==> src/rtl/alu_result_buffer_if.sv <==
// Handshake bundle between the ALU, the result buffer and the writeback/memory consumer.
// The master side produces ALU results and consumes the head; the slave side is the buffer.
interface alu_result_buffer_if #(
    parameter int TAG_W = 5
);
    logic              in_valid;
    logic              in_ready;
    logic [31:0]       in_res;
    logic              in_zero;
    logic              in_overflow;
    logic [2:0]        in_op;
    logic [TAG_W-1:0]  in_tag;

    logic              out_valid;
    logic              out_ready;
    logic [31:0]       out_res;
    logic              out_zero;
    logic              out_ovf;
    logic [TAG_W-1:0]  out_tag;

    modport master (
        output in_valid, in_res, in_zero, in_overflow, in_op, in_tag, out_ready,
        input  in_ready, out_valid, out_res, out_zero, out_ovf, out_tag
    );

    modport slave (
        input  in_valid, in_res, in_zero, in_overflow, in_op, in_tag, out_ready,
        output in_ready, out_valid, out_res, out_zero, out_ovf, out_tag
    );
endinterface

==> src/rtl/alu_result_buffer.sv <==
// Small FIFO between the ALU and writeback: stores result, flags and tag, and keeps a sticky
// record of the first add overflow accepted since the last clear.
module alu_result_buffer #(
    parameter int DEPTH = 2,
    parameter int TAG_W = 5
) (
    input  logic                       clk,
    input  logic                       rstn,
    alu_result_buffer_if.slave         bus,
    input  logic                       ovf_clr,
    output logic [$clog2(DEPTH):0]     count,
    output logic                       ovf_sticky,
    output logic [TAG_W-1:0]           ovf_tag
);
    localparam int PTR_W   = $clog2(DEPTH);
    localparam int CNT_W   = PTR_W + 1;
    localparam int ENTRY_W = 32 + 2 + TAG_W;
    localparam logic [CNT_W-1:0] FULL_CNT = CNT_W'(DEPTH);
    localparam logic [2:0]       OP_ADD   = 3'b010;

    // Overflow only means something for an add; other ops' flag is dropped at capture.
    function automatic logic qualify_ovf(input logic ovf, input logic [2:0] op);
        return ovf && (op == OP_ADD);
    endfunction

    logic [ENTRY_W-1:0] mem [DEPTH];

    logic [PTR_W-1:0] head_q, head_d;
    logic [PTR_W-1:0] tail_q, tail_d;
    logic [CNT_W-1:0] count_q, count_d;
    logic             ovf_sticky_q, ovf_sticky_d;
    logic [TAG_W-1:0] ovf_tag_q, ovf_tag_d;

    logic               full;
    logic               empty;
    logic               push;
    logic               pop;
    logic               push_ovf;
    logic [ENTRY_W-1:0] entry_in;
    logic [ENTRY_W-1:0] head_entry;

    always_comb begin
        full     = (count_q == FULL_CNT);
        empty    = (count_q == '0);
        push     = bus.in_valid && !full;
        pop      = !empty && bus.out_ready;
        push_ovf = push && qualify_ovf(bus.in_overflow, bus.in_op);
        entry_in = {bus.in_res, bus.in_zero, qualify_ovf(bus.in_overflow, bus.in_op), bus.in_tag};
    end

    always_comb begin
        head_d       = head_q;
        tail_d       = tail_q;
        count_d      = count_q;
        ovf_sticky_d = ovf_sticky_q;
        ovf_tag_d    = ovf_tag_q;

        if (push) begin
            tail_d = tail_q + 1'b1;
        end
        if (pop) begin
            head_d = head_q + 1'b1;
        end
        if (push && !pop) begin
            count_d = count_q + 1'b1;
        end else if (pop && !push) begin
            count_d = count_q - 1'b1;
        end

        // A coinciding clear and overflow push leaves the new overflow recorded.
        if (ovf_clr) begin
            ovf_sticky_d = 1'b0;
            ovf_tag_d    = '0;
        end
        if (push_ovf && (!ovf_sticky_q || ovf_clr)) begin
            ovf_sticky_d = 1'b1;
            ovf_tag_d    = bus.in_tag;
        end
    end

    always_ff @(posedge clk) begin
        if (!rstn) begin
            head_q       <= '0;
            tail_q       <= '0;
            count_q      <= '0;
            ovf_sticky_q <= 1'b0;
            ovf_tag_q    <= '0;
        end else begin
            head_q       <= head_d;
            tail_q       <= tail_d;
            count_q      <= count_d;
            ovf_sticky_q <= ovf_sticky_d;
            ovf_tag_q    <= ovf_tag_d;
        end
    end

    // Storage is not reset; the write is gated by push, which reset suppresses via rstn.
    always_ff @(posedge clk) begin
        if (rstn && push) begin
            mem[tail_q] <= entry_in;
        end
    end

    always_comb begin
        head_entry    = empty ? '0 : mem[head_q];
        bus.in_ready  = !full;
        bus.out_valid = !empty;
        bus.out_res   = head_entry[ENTRY_W-1 -: 32];
        bus.out_zero  = head_entry[TAG_W+1];
        bus.out_ovf   = head_entry[TAG_W];
        bus.out_tag   = head_entry[TAG_W-1:0];
        count         = count_q;
        ovf_sticky    = ovf_sticky_q;
        ovf_tag       = ovf_tag_q;
    end
endmodule

==> src/flat_wrapper.sv <==
// flat-port wrapper written by rule: the top's interface ports become plain ports
module alu_result_buffer_flat 
#(
    parameter int DEPTH = 2,
    parameter int TAG_W = 5
)
  (clk, rstn, ovf_clr, count, ovf_sticky, ovf_tag, bus_in_valid, bus_in_res, bus_in_zero, bus_in_overflow, bus_in_op, bus_in_tag, bus_out_ready, bus_in_ready, bus_out_valid, bus_out_res, bus_out_zero, bus_out_ovf, bus_out_tag);
  alu_result_buffer_if #(.TAG_W(TAG_W)) bus_i ();
  input  logic clk;
  input  logic rstn;
  input  logic ovf_clr;
  output logic [$clog2(DEPTH):0] count;
  output logic ovf_sticky;
  output logic [TAG_W-1:0] ovf_tag;
  input wire logic [$bits(bus_i.in_valid)-1:0] bus_in_valid;
  input wire logic [$bits(bus_i.in_res)-1:0] bus_in_res;
  input wire logic [$bits(bus_i.in_zero)-1:0] bus_in_zero;
  input wire logic [$bits(bus_i.in_overflow)-1:0] bus_in_overflow;
  input wire logic [$bits(bus_i.in_op)-1:0] bus_in_op;
  input wire logic [$bits(bus_i.in_tag)-1:0] bus_in_tag;
  input wire logic [$bits(bus_i.out_ready)-1:0] bus_out_ready;
  output wire logic [$bits(bus_i.in_ready)-1:0] bus_in_ready;
  output wire logic [$bits(bus_i.out_valid)-1:0] bus_out_valid;
  output wire logic [$bits(bus_i.out_res)-1:0] bus_out_res;
  output wire logic [$bits(bus_i.out_zero)-1:0] bus_out_zero;
  output wire logic [$bits(bus_i.out_ovf)-1:0] bus_out_ovf;
  output wire logic [$bits(bus_i.out_tag)-1:0] bus_out_tag;
  assign bus_i.in_valid = bus_in_valid;
  assign bus_i.in_res = bus_in_res;
  assign bus_i.in_zero = bus_in_zero;
  assign bus_i.in_overflow = bus_in_overflow;
  assign bus_i.in_op = bus_in_op;
  assign bus_i.in_tag = bus_in_tag;
  assign bus_i.out_ready = bus_out_ready;
  assign bus_in_ready = bus_i.in_ready;
  assign bus_out_valid = bus_i.out_valid;
  assign bus_out_res = bus_i.out_res;
  assign bus_out_zero = bus_i.out_zero;
  assign bus_out_ovf = bus_i.out_ovf;
  assign bus_out_tag = bus_i.out_tag;
  alu_result_buffer #(.DEPTH(DEPTH), .TAG_W(TAG_W)) u_core (.clk(clk), .rstn(rstn), .bus(bus_i), .ovf_clr(ovf_clr), .count(count), .ovf_sticky(ovf_sticky), .ovf_tag(ovf_tag));
endmodule
==> config.mk <==
export PLATFORM = ihp-sg13g2
export DESIGN_NAME = alu_result_buffer_flat
export DESIGN_NICKNAME = d
export VERILOG_FILES = /design/src/rtl/alu_result_buffer_if.sv /design/src/rtl/alu_result_buffer.sv /design/src/flat_wrapper.sv
export SDC_FILE = /design/constraint.sdc
export NUM_CORES = 1
export LEC_CHECK = 0
export BUFFER_PORTS_ARGS = -buffer_cell sg13g2_buf_1
export CORE_MARGIN = 24
export CORE_UTILIZATION = 40
export CTS_CLUSTER_DIAMETER = 120
export CTS_CLUSTER_SIZE = 6
export DETAILED_ROUTE_END_ITERATION = 10
export PLACE_DENSITY_LB_ADDON = 0.12
export SLEW_MARGIN = 10
export SYNTH_ARGS = -nofsm -noshare
export SYNTH_HDL_FRONTEND = slang
export SYNTH_SLANG_ARGS = --single-unit
==> constraint.sdc <==
create_clock -name clk -period 1.3 [get_ports clk]
set_input_delay 0.13 -clock clk [delete_from_list [all_inputs] [get_ports clk]]
set_output_delay 0.13 -clock clk [all_outputs]
set_load 0.02 [all_outputs]
==> out/results.tsv, run 1 <==
metric	value	unit
worst vdd ir	0.0104	V
CP startpoint kind	flop	
tap cells	0	
die height	185	µm
Sw Ratio	18.4	%
RSZ-0062 raised after global routing	yes	
WS Path Type	flop to primary output	
Rel. slew slack	89.5	%
max-fanout violation count	1	
IO Count	96	
deepest clock path buffer count	2	
die area	34200	µm²
Antenna Diode Count	0	
violated checks	fanout limit	
final net count	655	
row cnt	35	
final period utilization	94.1	%
combinational fraction of design power	14.8	%
status	complete, but fails checks	
GRT overflow	0	
Synth Instances	359	
DRC Markers	0	
Final Hold Vio Count	0	
most frequent cells in the layout	buf_1, tiehi, dfrbpq_1, mux2_1, nand2_1	
Crit. End Element	primary output	
vias	3052	
post-route ant nets	0	
DRT Wirelength	14.5	mm
GP Congestion	0.552	
pin count of the biggest net entering global routing	17	
critical path arrival	1.09	ns
unique cell type count in the Yosys netlist	23	
Least-Margin Pin Slew	0.265	ns
core footprint	18100	µm²
Final setup violation count	0	
cts bufs inserted	17	
Root Buffer	buf_4	
Fmax achieved	817	MHz
sequential share of power	63.4	%
Clock Power Share	21.7	%
share of post-route cells with drive strength above 1	10.8	%
Finished Core Util	55.2	%
GRT Util Overall	5.99	%
Hold/Removal Path Class	input pin to flop	
Vias per Instance	4.98	
Leakage	567	nW
largest family of logic cells by synthesized area	multiplexers	
flops & latches, synth	89	
complex-gate fraction of the synthesized area	5.62	%
clock skew	0.00287	ns
power per cell area	754	nW/µm²
H-Tree Depth	4	
dpl cells	556	
Starting Density	41.4	%
clock latency on the worst-skew pair	0.33	ns
DIE WIDTH	185	µm
first-pass GRT wire length	22.7	mm
initial detailed-routing violation count	88	
drt pass-1 iters	4	
total of max-cap violations	0	
most common cell after layout, fill and taps aside	buf_1	
multiplexer share of the synthesized area	19.8	%
Mean Syn Cell Area	20.9	µm²
CTS tree	done	
DP HPWL	11.3	mm
synth warn	1	
xor and xnor area share after synthesis	0.387	%
vias in the first global route	3476	
WL per Instance	23.6	µm
post-route setup slack	0.0761	ns
Non-Filler Instances	613	
P&R area growth vs syn	33.3	%
simple-gate portion of the synthesized area	12.3	%
initial antenna violation count	0	
Max Slew Vio Count	0	
NetSw	0.00139	W
Seq/Total Area, Yosys	58.2	%
dpl ws	0.0999	ns
Cell Int Power	0.00614	W
CP required	1.17	ns
Port Buffers	95	
Sinks on Clock Net	89	
min Tclk post-route	1.22	ns
clk slew on worst S/H paths	0.04	ns
CP Max Fanout	8	
Netlist Area Pre-Place	7500	µm²
Fill cells	999	
flip-flops by register name, indices dropped and copies added (netlist names), named ones only:
signal	flops
u_core.ovf_sticky	1
u_core.count	2
u_core.mem	78
u_core.ovf_tag	5
u_core.head_q	1
u_core.tail_q	1
logic make-up (layout without fill, tap and decap cells):
logic type                Yosys count  count (layout)
AOI/OAI and AO/OA                  46              46
muxes                              82              82
xor gates and xnor gates            2               2
DFF                                89              89
other                               1              89
and+or+nand+nor                   110             110
buffers and inverters              29             195
worst paths after layout:
kind,from,to,slack (ns),cells after the start
setup / recovery,flop,bus_out_res[24],0.08,5
hold / removal,bus_in_res[27],u_core.mem[0][34],0.02,2
setup reg to reg,u_core.count[0],u_core.mem[1][21],0.16,5
hold reg to reg,u_core.mem[0][5],u_core.mem[0][5],0.29,2
critical path, stage by stage (launching register included):
cell	delay, ns
dfrbpq_2	0.23
buf_8	0.10
buf_2	0.10
nand2b_1	0.09
a21oi_1	0.11
buf_2	0.13
power by group through the flow:
stage | clock, W | combinational, W | sequential [W]
final | 0.00164 | 0.00112 | 0.00478
after global placement | 0 | 0.00101 | 0.00481
after global routing | 0.00180 | 0.00124 | 0.00484
after CTS | 0.00169 | 0.00110 | 0.00479
after floorplan | 0 | 0.000762 | 0.00474
after detailed placement | 0 | 0.00102 | 0.00482
per-stage QoR:
stage          setup TNS, ns  total power (W)  instance area (µm²)  hold WS (ns)
2_1_floorplan              0          0.00550                 8130         0.217
6_report                   0          0.00753                 9990        0.0206
4_1_cts                    0          0.00758                 9860       0.00182
3_5_place_dp               0          0.00585                 8920         0.279
3_3_place_gp               0          0.00582                 8920         0.274
5_1_grt              -0.0167          0.00788                 9990       0.00514
area by class of cell:
type	instances	area (µm²)	area share, %
clock inverter	7	38.1	0.381
tie	89	646	6.46
sequential	89	4370	43.7
clock buffer	17	392	3.92
timing repair buffer	165	1650	16.5
inverter	6	36.3	0.363
multi-input combinational	240	2870	28.7
Yosys cell counts:
library cell  instances  share of area (%)
nor2_1                5               0.48
inv_2                 2               0.19
nand2b_1             42                5.1
a21oi_1              42                5.1
nand3b_1              1               0.17
buf_2                 2               0.24
nor3_2                1               0.22
inv_1                 4               0.29
nor3_1                1               0.12
o21ai_1               3               0.36
tiehi                 1              0.097
nand2_1              44                4.3
dfrbpq_1             89                 58
buf_1                13                1.3
buf_4                 8                1.5
xor2_1                1               0.19
a21o_1                1               0.17
nor2b_1               1               0.12
mux2_1               82                 20
and2_1               11                1.3
nand3_1               1               0.12
nand4_1               3               0.44
xnor2_1               1               0.19
metal layers:
| metal | track usage (%) | wire length, µm | vias up |
|---|---|---|---|
| Metal1 | - | - | 1701 |
| Metal2 | 14.3 | 7800 | 1327 |
| Metal3 | 10.1 | 6560 | 24 |
| Metal4 | 0 | 129 | 0 |
| Metal5 | 0 | 0 | - |
repair_timing:
item / 4_1_cts / 5_1_grt
resized for setup: 14 / 28
setup endpoints to repair: 34 / 35
hold endpoints to repair: 53 / 2
hold buffers: 29 / 2
setup buffers: 0 / 3
Power figures use the tool's default switching activity.
==> run 2: changes to the inputs <==
--- a/config.mk
+++ b/config.mk
@@ -5,12 +5,12 @@
 export SDC_FILE = /design/constraint.sdc
 export NUM_CORES = 1
 export LEC_CHECK = 0
-export BUFFER_PORTS_ARGS = -buffer_cell sg13g2_buf_1
 export CORE_MARGIN = 24
-export CORE_UTILIZATION = 40
+export CORE_UTILIZATION = 57
 export CTS_CLUSTER_DIAMETER = 120
 export CTS_CLUSTER_SIZE = 6
 export DETAILED_ROUTE_END_ITERATION = 10
+export DONT_BUFFER_PORTS = 1
 export PLACE_DENSITY_LB_ADDON = 0.12
 export SLEW_MARGIN = 10
 export SYNTH_ARGS = -nofsm -noshare
==> run 2 against run 1 <==
Critical path depth increased by 2. Cell count decreased by 8.8%. Highest routed layer unchanged. Critical path type unchanged. Core utilization increased by 23 points. Clock skew about the same. Worst hold slack got worse by 0.0049 ns. Clock-buffer cell count unchanged. Combinational power about the same. Clock power about the same. The run still ends with fanout limit unresolved. Sequential share of layout area increased by 0.91 points. Global-route usage increased by 1.4 points. Routed wire length decreased by 4.4%. Die area decreased by 23%.
==> out/results.tsv, run 2 (synthesis results as in run 1) <==
metric	value	unit	change
combinational fraction of design power	14.9	%	was 14.8%
Antenna Diode Count	0		unchanged
Sw Ratio	18.4	%	about the same
post-route ant nets	0		unchanged
WL per Instance	24.8	µm	was 23.6 µm
Rel. slew slack	89.3	%	was 89.5%
Final setup violation count	0		unchanged
deepest clock path buffer count	2		unchanged
Max Slew Vio Count	0		unchanged
final net count	601		was 655
worst reg2reg path startpoint	u_core.count[0]		unchanged
Biggest register	u_core.mem		unchanged
final period utilization	94.2	%	was 94.1%
share of post-route cells with drive strength above 1	12.7	%	was 10.8%
max-fanout violation count	1		unchanged
worst vdd ir	0.0111	V	was 0.0104 V
Metal4 WL	52	µm	was 129 µm
max FFs per register	78		unchanged
DP HPWL	10.7	mm	was 11.3 mm
clk slew on worst S/H paths	0.03	ns	was 0.04 ns
IO Count	96		unchanged
power per cell area	770	nW/µm²	was 754 nW/µm²
min Tclk post-route	1.22	ns	about the same
placed cell area	8480	µm²	was 8920 µm²
vias	2869		was 3,052
Metal3 Wirelength	6.16	mm	was 6.56 mm
die height	163	µm	was 185 µm
tap cells	0		unchanged
Min Hold Slack	0.0157	ns	was 0.0206 ns
first-pass GRT wire length	21.8	mm	was 22.7 mm
total of max-cap violations	0		unchanged
core footprint	12500	µm²	was 18,100 µm²
CP startpoint kind	flop		unchanged
pin count of the biggest net entering global routing	17		unchanged
row cnt	29		was 35
Root Buffer	buf_4		unchanged
Sinks on Clock Net	89		unchanged
Crit. End Element	primary output		unchanged
Hold Path Sink	u_core.head_q		was u_core.mem[0][34]
DIE WIDTH	163	µm	was 185 µm
Hold Crit Start	bus_out_ready		was bus_in_res[27]
H-Tree Depth	4		unchanged
Cell Int Power	0.00614	W	about the same
Final Hold Vio Count	0		unchanged
worst hold stages	3		was 2
DRC Markers	0		unchanged
Final Power	0.00753	W	about the same
dpl ws	0.182	ns	was 0.0999 ns
cts bufs inserted	17		unchanged
Starting Density	59.9	%	was 41.4%
Crit path largest cell delay	0.19	ns	was 0.23 ns
CP required	1.17	ns	about the same
most common cell after layout, fill and taps aside	tiehi		was buf_1
worst r2r path cells	5		unchanged
initial detailed-routing violation count	117		was 88
GP Congestion	0.523		was 0.552
CP Max Fanout	8		unchanged
vias in the first global route	3163		was 3,476
wl on Metal2	7.65	mm	was 7.80 mm
post-route setup slack	0.0751	ns	was 0.0761 ns
status	complete, but fails checks		unchanged
cell chain of the critical path	buf_8 > nor2_2 > buf_8 > buf_8 > buf_8 > a21oi_1 > buf_2		was buf_8 > buf_2 > nand2b_1 > a21oi_1 > buf_2
sequential share of power	63.5	%	was 63.4%
violated checks	fanout limit		unchanged
P&R area growth vs syn	30.5	%	was 33.3%
initial antenna violation count	0		unchanged
most frequent cells in the layout	tiehi, dfrbpq_1, mux2_1, nand2_1, dlygate4sd3_1		was buf_1, tiehi, dfrbpq_1, mux2_1, nand2_1
GRT overflow	0		unchanged
drt pass-1 iters	4		unchanged
die area	26500	µm²	was 34,200 µm²
CTS tree	done		unchanged
Clock Power Share	21.6	%	was 21.7%
Port Buffers	0		was 95
critical path's slowest cell	dfrbpq_2		unchanged
fin area	9790	µm²	was 9990 µm²
DRT Wirelength	13.9	mm	was 14.5 mm
NetSw	0.00139	W	about the same
r2r setup slk	0.16	ns	about the same
Fmax achieved	816	MHz	was 817 MHz
Least-Margin Pin Slew	0.269	ns	was 0.265 ns
Vias per Instance	5.13		was 4.98
Leakage	255	nW	was 567 nW
Hold/Removal Path Class	input pin to flop		unchanged
GRT Util Overall	7.39	%	was 5.99%
r2r endpoint	u_core.ovf_sticky		was u_core.mem[1][21]
critical path arrival	1.09	ns	about the same
cell mode on critical path	buf_8		was buf_2
clock latency on the worst-skew pair	0.33	ns	about the same
clock skew	0.00287	ns	about the same
WS Path Type	flop to primary output		unchanged
run 2: worst max-delay path by stage:
stage	depth (start not counted)	to	startpoint	slack (ns)
after detailed placement	7	bus_out_res[21]	u_core.count[1]	0.18
final	7	bus_out_res[5]	u_core.count[1]	0.08
after global routing	7	bus_out_res[5]	u_core.count[1]	-0.005
after global placement	7	bus_out_res[5]	u_core.count[1]	0.19
after floorplan	4	u_core.ovf_tag[0]	u_core.count[0]	0.20
after CTS	5	bus_out_res[6]	flop	0.0008
run 2: routing by layer:
| metal | share of wire (%) | track usage (%) |
|---|---|---|
| Metal3 | 44 | 12.0 |
| Metal4 | 0.38 | 0 |
| Metal2 | 55 | 18.3 |
| Metal5 | 0 | 0 |
run 2: repair_timing:
action / CTS / global route
hold buffers: 43 / 0
hold endpoints to repair: 87 / 0
setup buffers: 0 / 1
endpoints found under the setup margin: 38 / 33
gates resized for setup: 16 / 25
run 2: cell type report:
| type | count | area [µm²] |
|---|---|---|
| multi-input combinational | 240 | 2890 |
| inverter | 6 | 36.3 |
| timing repair buffer | 111 | 1420 |
| clock buffer | 17 | 392 |
| sequential | 89 | 4360 |
| tie | 89 | 646 |
| fill | 473 | 2740 |
| clock inverter | 7 | 38.1 |
run 2: metrics by stage:
stage | utilization, % | std cells | TNS [ns]
finish | 78.1 | 559 | 0
global route | 78.1 | 559 | -0.00804
CTS | 77.2 | 558 | 0
detailed placement | 67.7 | 491 | 0
global placement | 67.7 | 491 | 0
floorplan | - | 447 | 0
run 2: worst max-delay path, delay by kind of cell, from the launching register on:
family                 cells  cell delay (ns)
buffers and inverters      5             0.44
DFF                        1             0.19
AOI/OAI and AO/OA          1             0.07
and+or+nand+nor            1             0.04
run 2: power by group through the flow:
stage	registers (W)	clock network [W]	logic (W)
finish	0.00478	0.00163	0.00112
global route	0.00484	0.00177	0.00124
CTS	0.00479	0.00166	0.00109
detailed placement	0.00482	0	0.000969
global placement	0.00480	0	0.000942
floorplan	0.00474	0	0.000762
==> run 3: changes to the inputs <==
--- a/config.mk
+++ b/config.mk
@@ -5,7 +5,7 @@
 export SDC_FILE = /design/constraint.sdc
 export NUM_CORES = 1
 export LEC_CHECK = 0
-export CORE_MARGIN = 24
+export CORE_MARGIN = 18
 export CORE_UTILIZATION = 57
 export CTS_CLUSTER_DIAMETER = 120
 export CTS_CLUSTER_SIZE = 6
==> run 3 against run 2 <==
The run still ends with fanout limit unresolved. Cell count is 4.1% lower. Sequential share of layout area is 0.70 points higher. Sequential cell count stayed put. Routed wire length is 3.9% lower.
==> out/results.tsv, run 3 (synthesis results as in run 1) <==
metric	value	unit	change
status	complete, but fails checks		unchanged
violated checks	fanout limit		unchanged
Metal3 Usage GRT	12.4	%	was 12.0%
Max Slew Vio Count	0		unchanged
Fill cells	543		was 473
post-route ant nets	0		unchanged
GRT Util Overall	8.32	%	was 7.39%
most common cell after layout, fill and taps aside	tiehi		unchanged
worst vdd ir	0.0141	V	was 0.0111 V
most frequent cells in the layout	tiehi, dfrbpq_1, mux2_1, nand2_1, dlygate4sd3_1		unchanged
Final setup violation count	0		unchanged
combinational fraction of design power	14.5	%	was 14.9%
max FFs per register	78		unchanged
deepest clock path buffer count	2		unchanged
P&R area growth vs syn	28.5	%	was 30.5%
Biggest register	u_core.mem		unchanged
power per cell area	779	nW/µm²	was 770 nW/µm²
Cell Int Power	0.00609	W	was 0.00614 W
r2r setup slk	0.13	ns	was 0.16 ns
DRC Markers	0		unchanged
WL per Instance	24.8	µm	about the same
Vias per Instance	5.25		was 5.13
WS Path Type	flop to primary output		unchanged
Sinks on Clock Net	89		unchanged
die area	22700	µm²	was 26,500 µm²
first-pass GRT wire length	21.1	mm	was 21.8 mm
vias in the first global route	3096		was 3,163
critical path arrival	1.08	ns	was 1.09 ns
Antenna Diode Count	0		unchanged
critical path endpoint	bus_out_res[30]		was bus_out_res[5]
Root Buffer	buf_4		unchanged
Starting Density	57.9	%	was 59.9%
clock latency on the worst-skew pair	0.33	ns	about the same
core footprint	13000	µm²	was 12,500 µm²
Port Buffers	0		unchanged
pin count of the biggest net entering global routing	17		unchanged
worst reg2reg path startpoint	u_core.count[0]		unchanged
DP HPWL	9.92	mm	was 10.7 mm
row cnt	30		was 29
setup_tns	0	ns	unchanged
Least-Margin Pin Slew	0.269	ns	about the same
IO Count	96		unchanged
die height	151	µm	was 163 µm
clk slew on worst S/H paths	0.03	ns	about the same
max-fanout violation count	1		unchanged
Sw Ratio	18.8	%	was 18.4%
cts bufs inserted	17		unchanged
GP Congestion	0.543		was 0.523
r2r endpoint	u_core.mem[1][20]		was u_core.ovf_sticky
Metal4 Use GR	0	%	unchanged
busiest metal layer after global routing	Metal2		unchanged
Clock Power Share	21.7	%	was 21.6%
CTS tree	done		unchanged
Final Hold Vio Count	0		unchanged
min Tclk post-route	1.21	ns	was 1.22 ns
Finished Core Util	74.3	%	was 78.1%
Leakage	280	nW	was 255 nW
tap cells	0		unchanged
CP Max Fanout	7		was 8
DIE WIDTH	151	µm	was 163 µm
DRT Wirelength	13.3	mm	was 13.9 mm
GRT overflow	0		unchanged
CP required	1.17	ns	about the same
initial detailed-routing violation count	116		was 117
initial antenna violation count	0		unchanged
Post-CTS Setup Bufs	0		unchanged
Global Route Metal2 Usage	22.0	%	was 18.3%
H-Tree Depth	4		unchanged
final period utilization	92.9	%	was 94.2%
CP startpoint kind	flop		unchanged
worst r2r path cells	5		unchanged
vias	2813		was 2,869
clock skew	0.00273	ns	was 0.00287 ns
Crit. End Element	primary output		unchanged
Rel. slew slack	89.3	%	about the same
Hold/Removal Path Class	input pin to flop		unchanged
Fmax achieved	828	MHz	was 816 MHz
sequential share of power	63.8	%	was 63.5%
NetSw	0.00141	W	was 0.00139 W
drt pass-1 iters	4		unchanged
share of post-route cells with drive strength above 1	14.0	%	was 12.7%
final net count	578		was 601
total of max-cap violations	0		unchanged
-- run 3: how the worst min path moves through the flow --
stage	from	to	slack (ns)	depth (start not counted)
detailed placement	rstn	u_core.ovf_sticky	0.23	1
CTS	bus_in_tag[4]	u_core.ovf_tag[4]	0.002	2
global route	bus_out_ready	u_core.count[0]	0.01	3
global placement	rstn	u_core.ovf_sticky	0.22	1
floorplan	rstn	u_core.ovf_sticky	0.22	1
finish	bus_in_valid	u_core.tail_q	0.02	3
-- run 3: routing by layer --
layer	wire, µm	up-vias
Metal3	5440	26
Metal1	-	1545
Metal4	111	0
Metal5	0	-
Metal2	7760	1242
-- run 3: power groups by stage --
stage	Clock, W	Combinational [W]	Sequential (W)
after detailed placement	0	0.000904	0.00483
after global placement	0	0.000879	0.00481
after global routing	0.00176	0.00120	0.00484
after floorplan	0	0.000762	0.00474
final	0.00163	0.00109	0.00478
after CTS	0.00165	0.00107	0.00479
-- run 3: final cells by class --
class | instances | area, µm² | share of cell area [%]
multi-input combinational | 240 | 3050 | 31.7
clock inverter | 7 | 38.1 | 0.396
inverter | 6 | 36.3 | 0.377
tie | 89 | 646 | 6.71
timing repair buffer | 88 | 1100 | 11.5
sequential | 89 | 4360 | 45.3
clock buffer | 17 | 392 | 4.07
-- run 3: stage by stage --
stage,power [W],hold slack [ns],area [µm²],instances,setup slack (ns)
2_1_floorplan,0.00550,0.217,8130,447,0.198
3_3_place_gp,0.00569,0.222,8260,469,0.138
3_5_place_dp,0.00573,0.226,8260,469,0.134
4_1_cts,0.00751,0.00186,9550,535,-0.0132
5_1_grt,0.00780,0.0137,9630,536,-0.00234
6_report,0.00750,0.0194,9630,536,0.0921
-- run 3: worst max-delay path, cell delays in order, from the launching register on --
cell and delay [ns]:
dfrbpq_2 0.22, buf_1 0.15, buf_1 0.15, nand2_1 0.09, a21oi_2 0.13
-- run 3: timing repair --
action / in CTS / in global routing
gates cloned: 0 / 0
resized for setup: 37 / 17
endpoints found under the setup margin: 33 / 37
hold buffers: 42 / 1
hold endpoints to repair: 87 / 1
pin swaps: 0 / 1
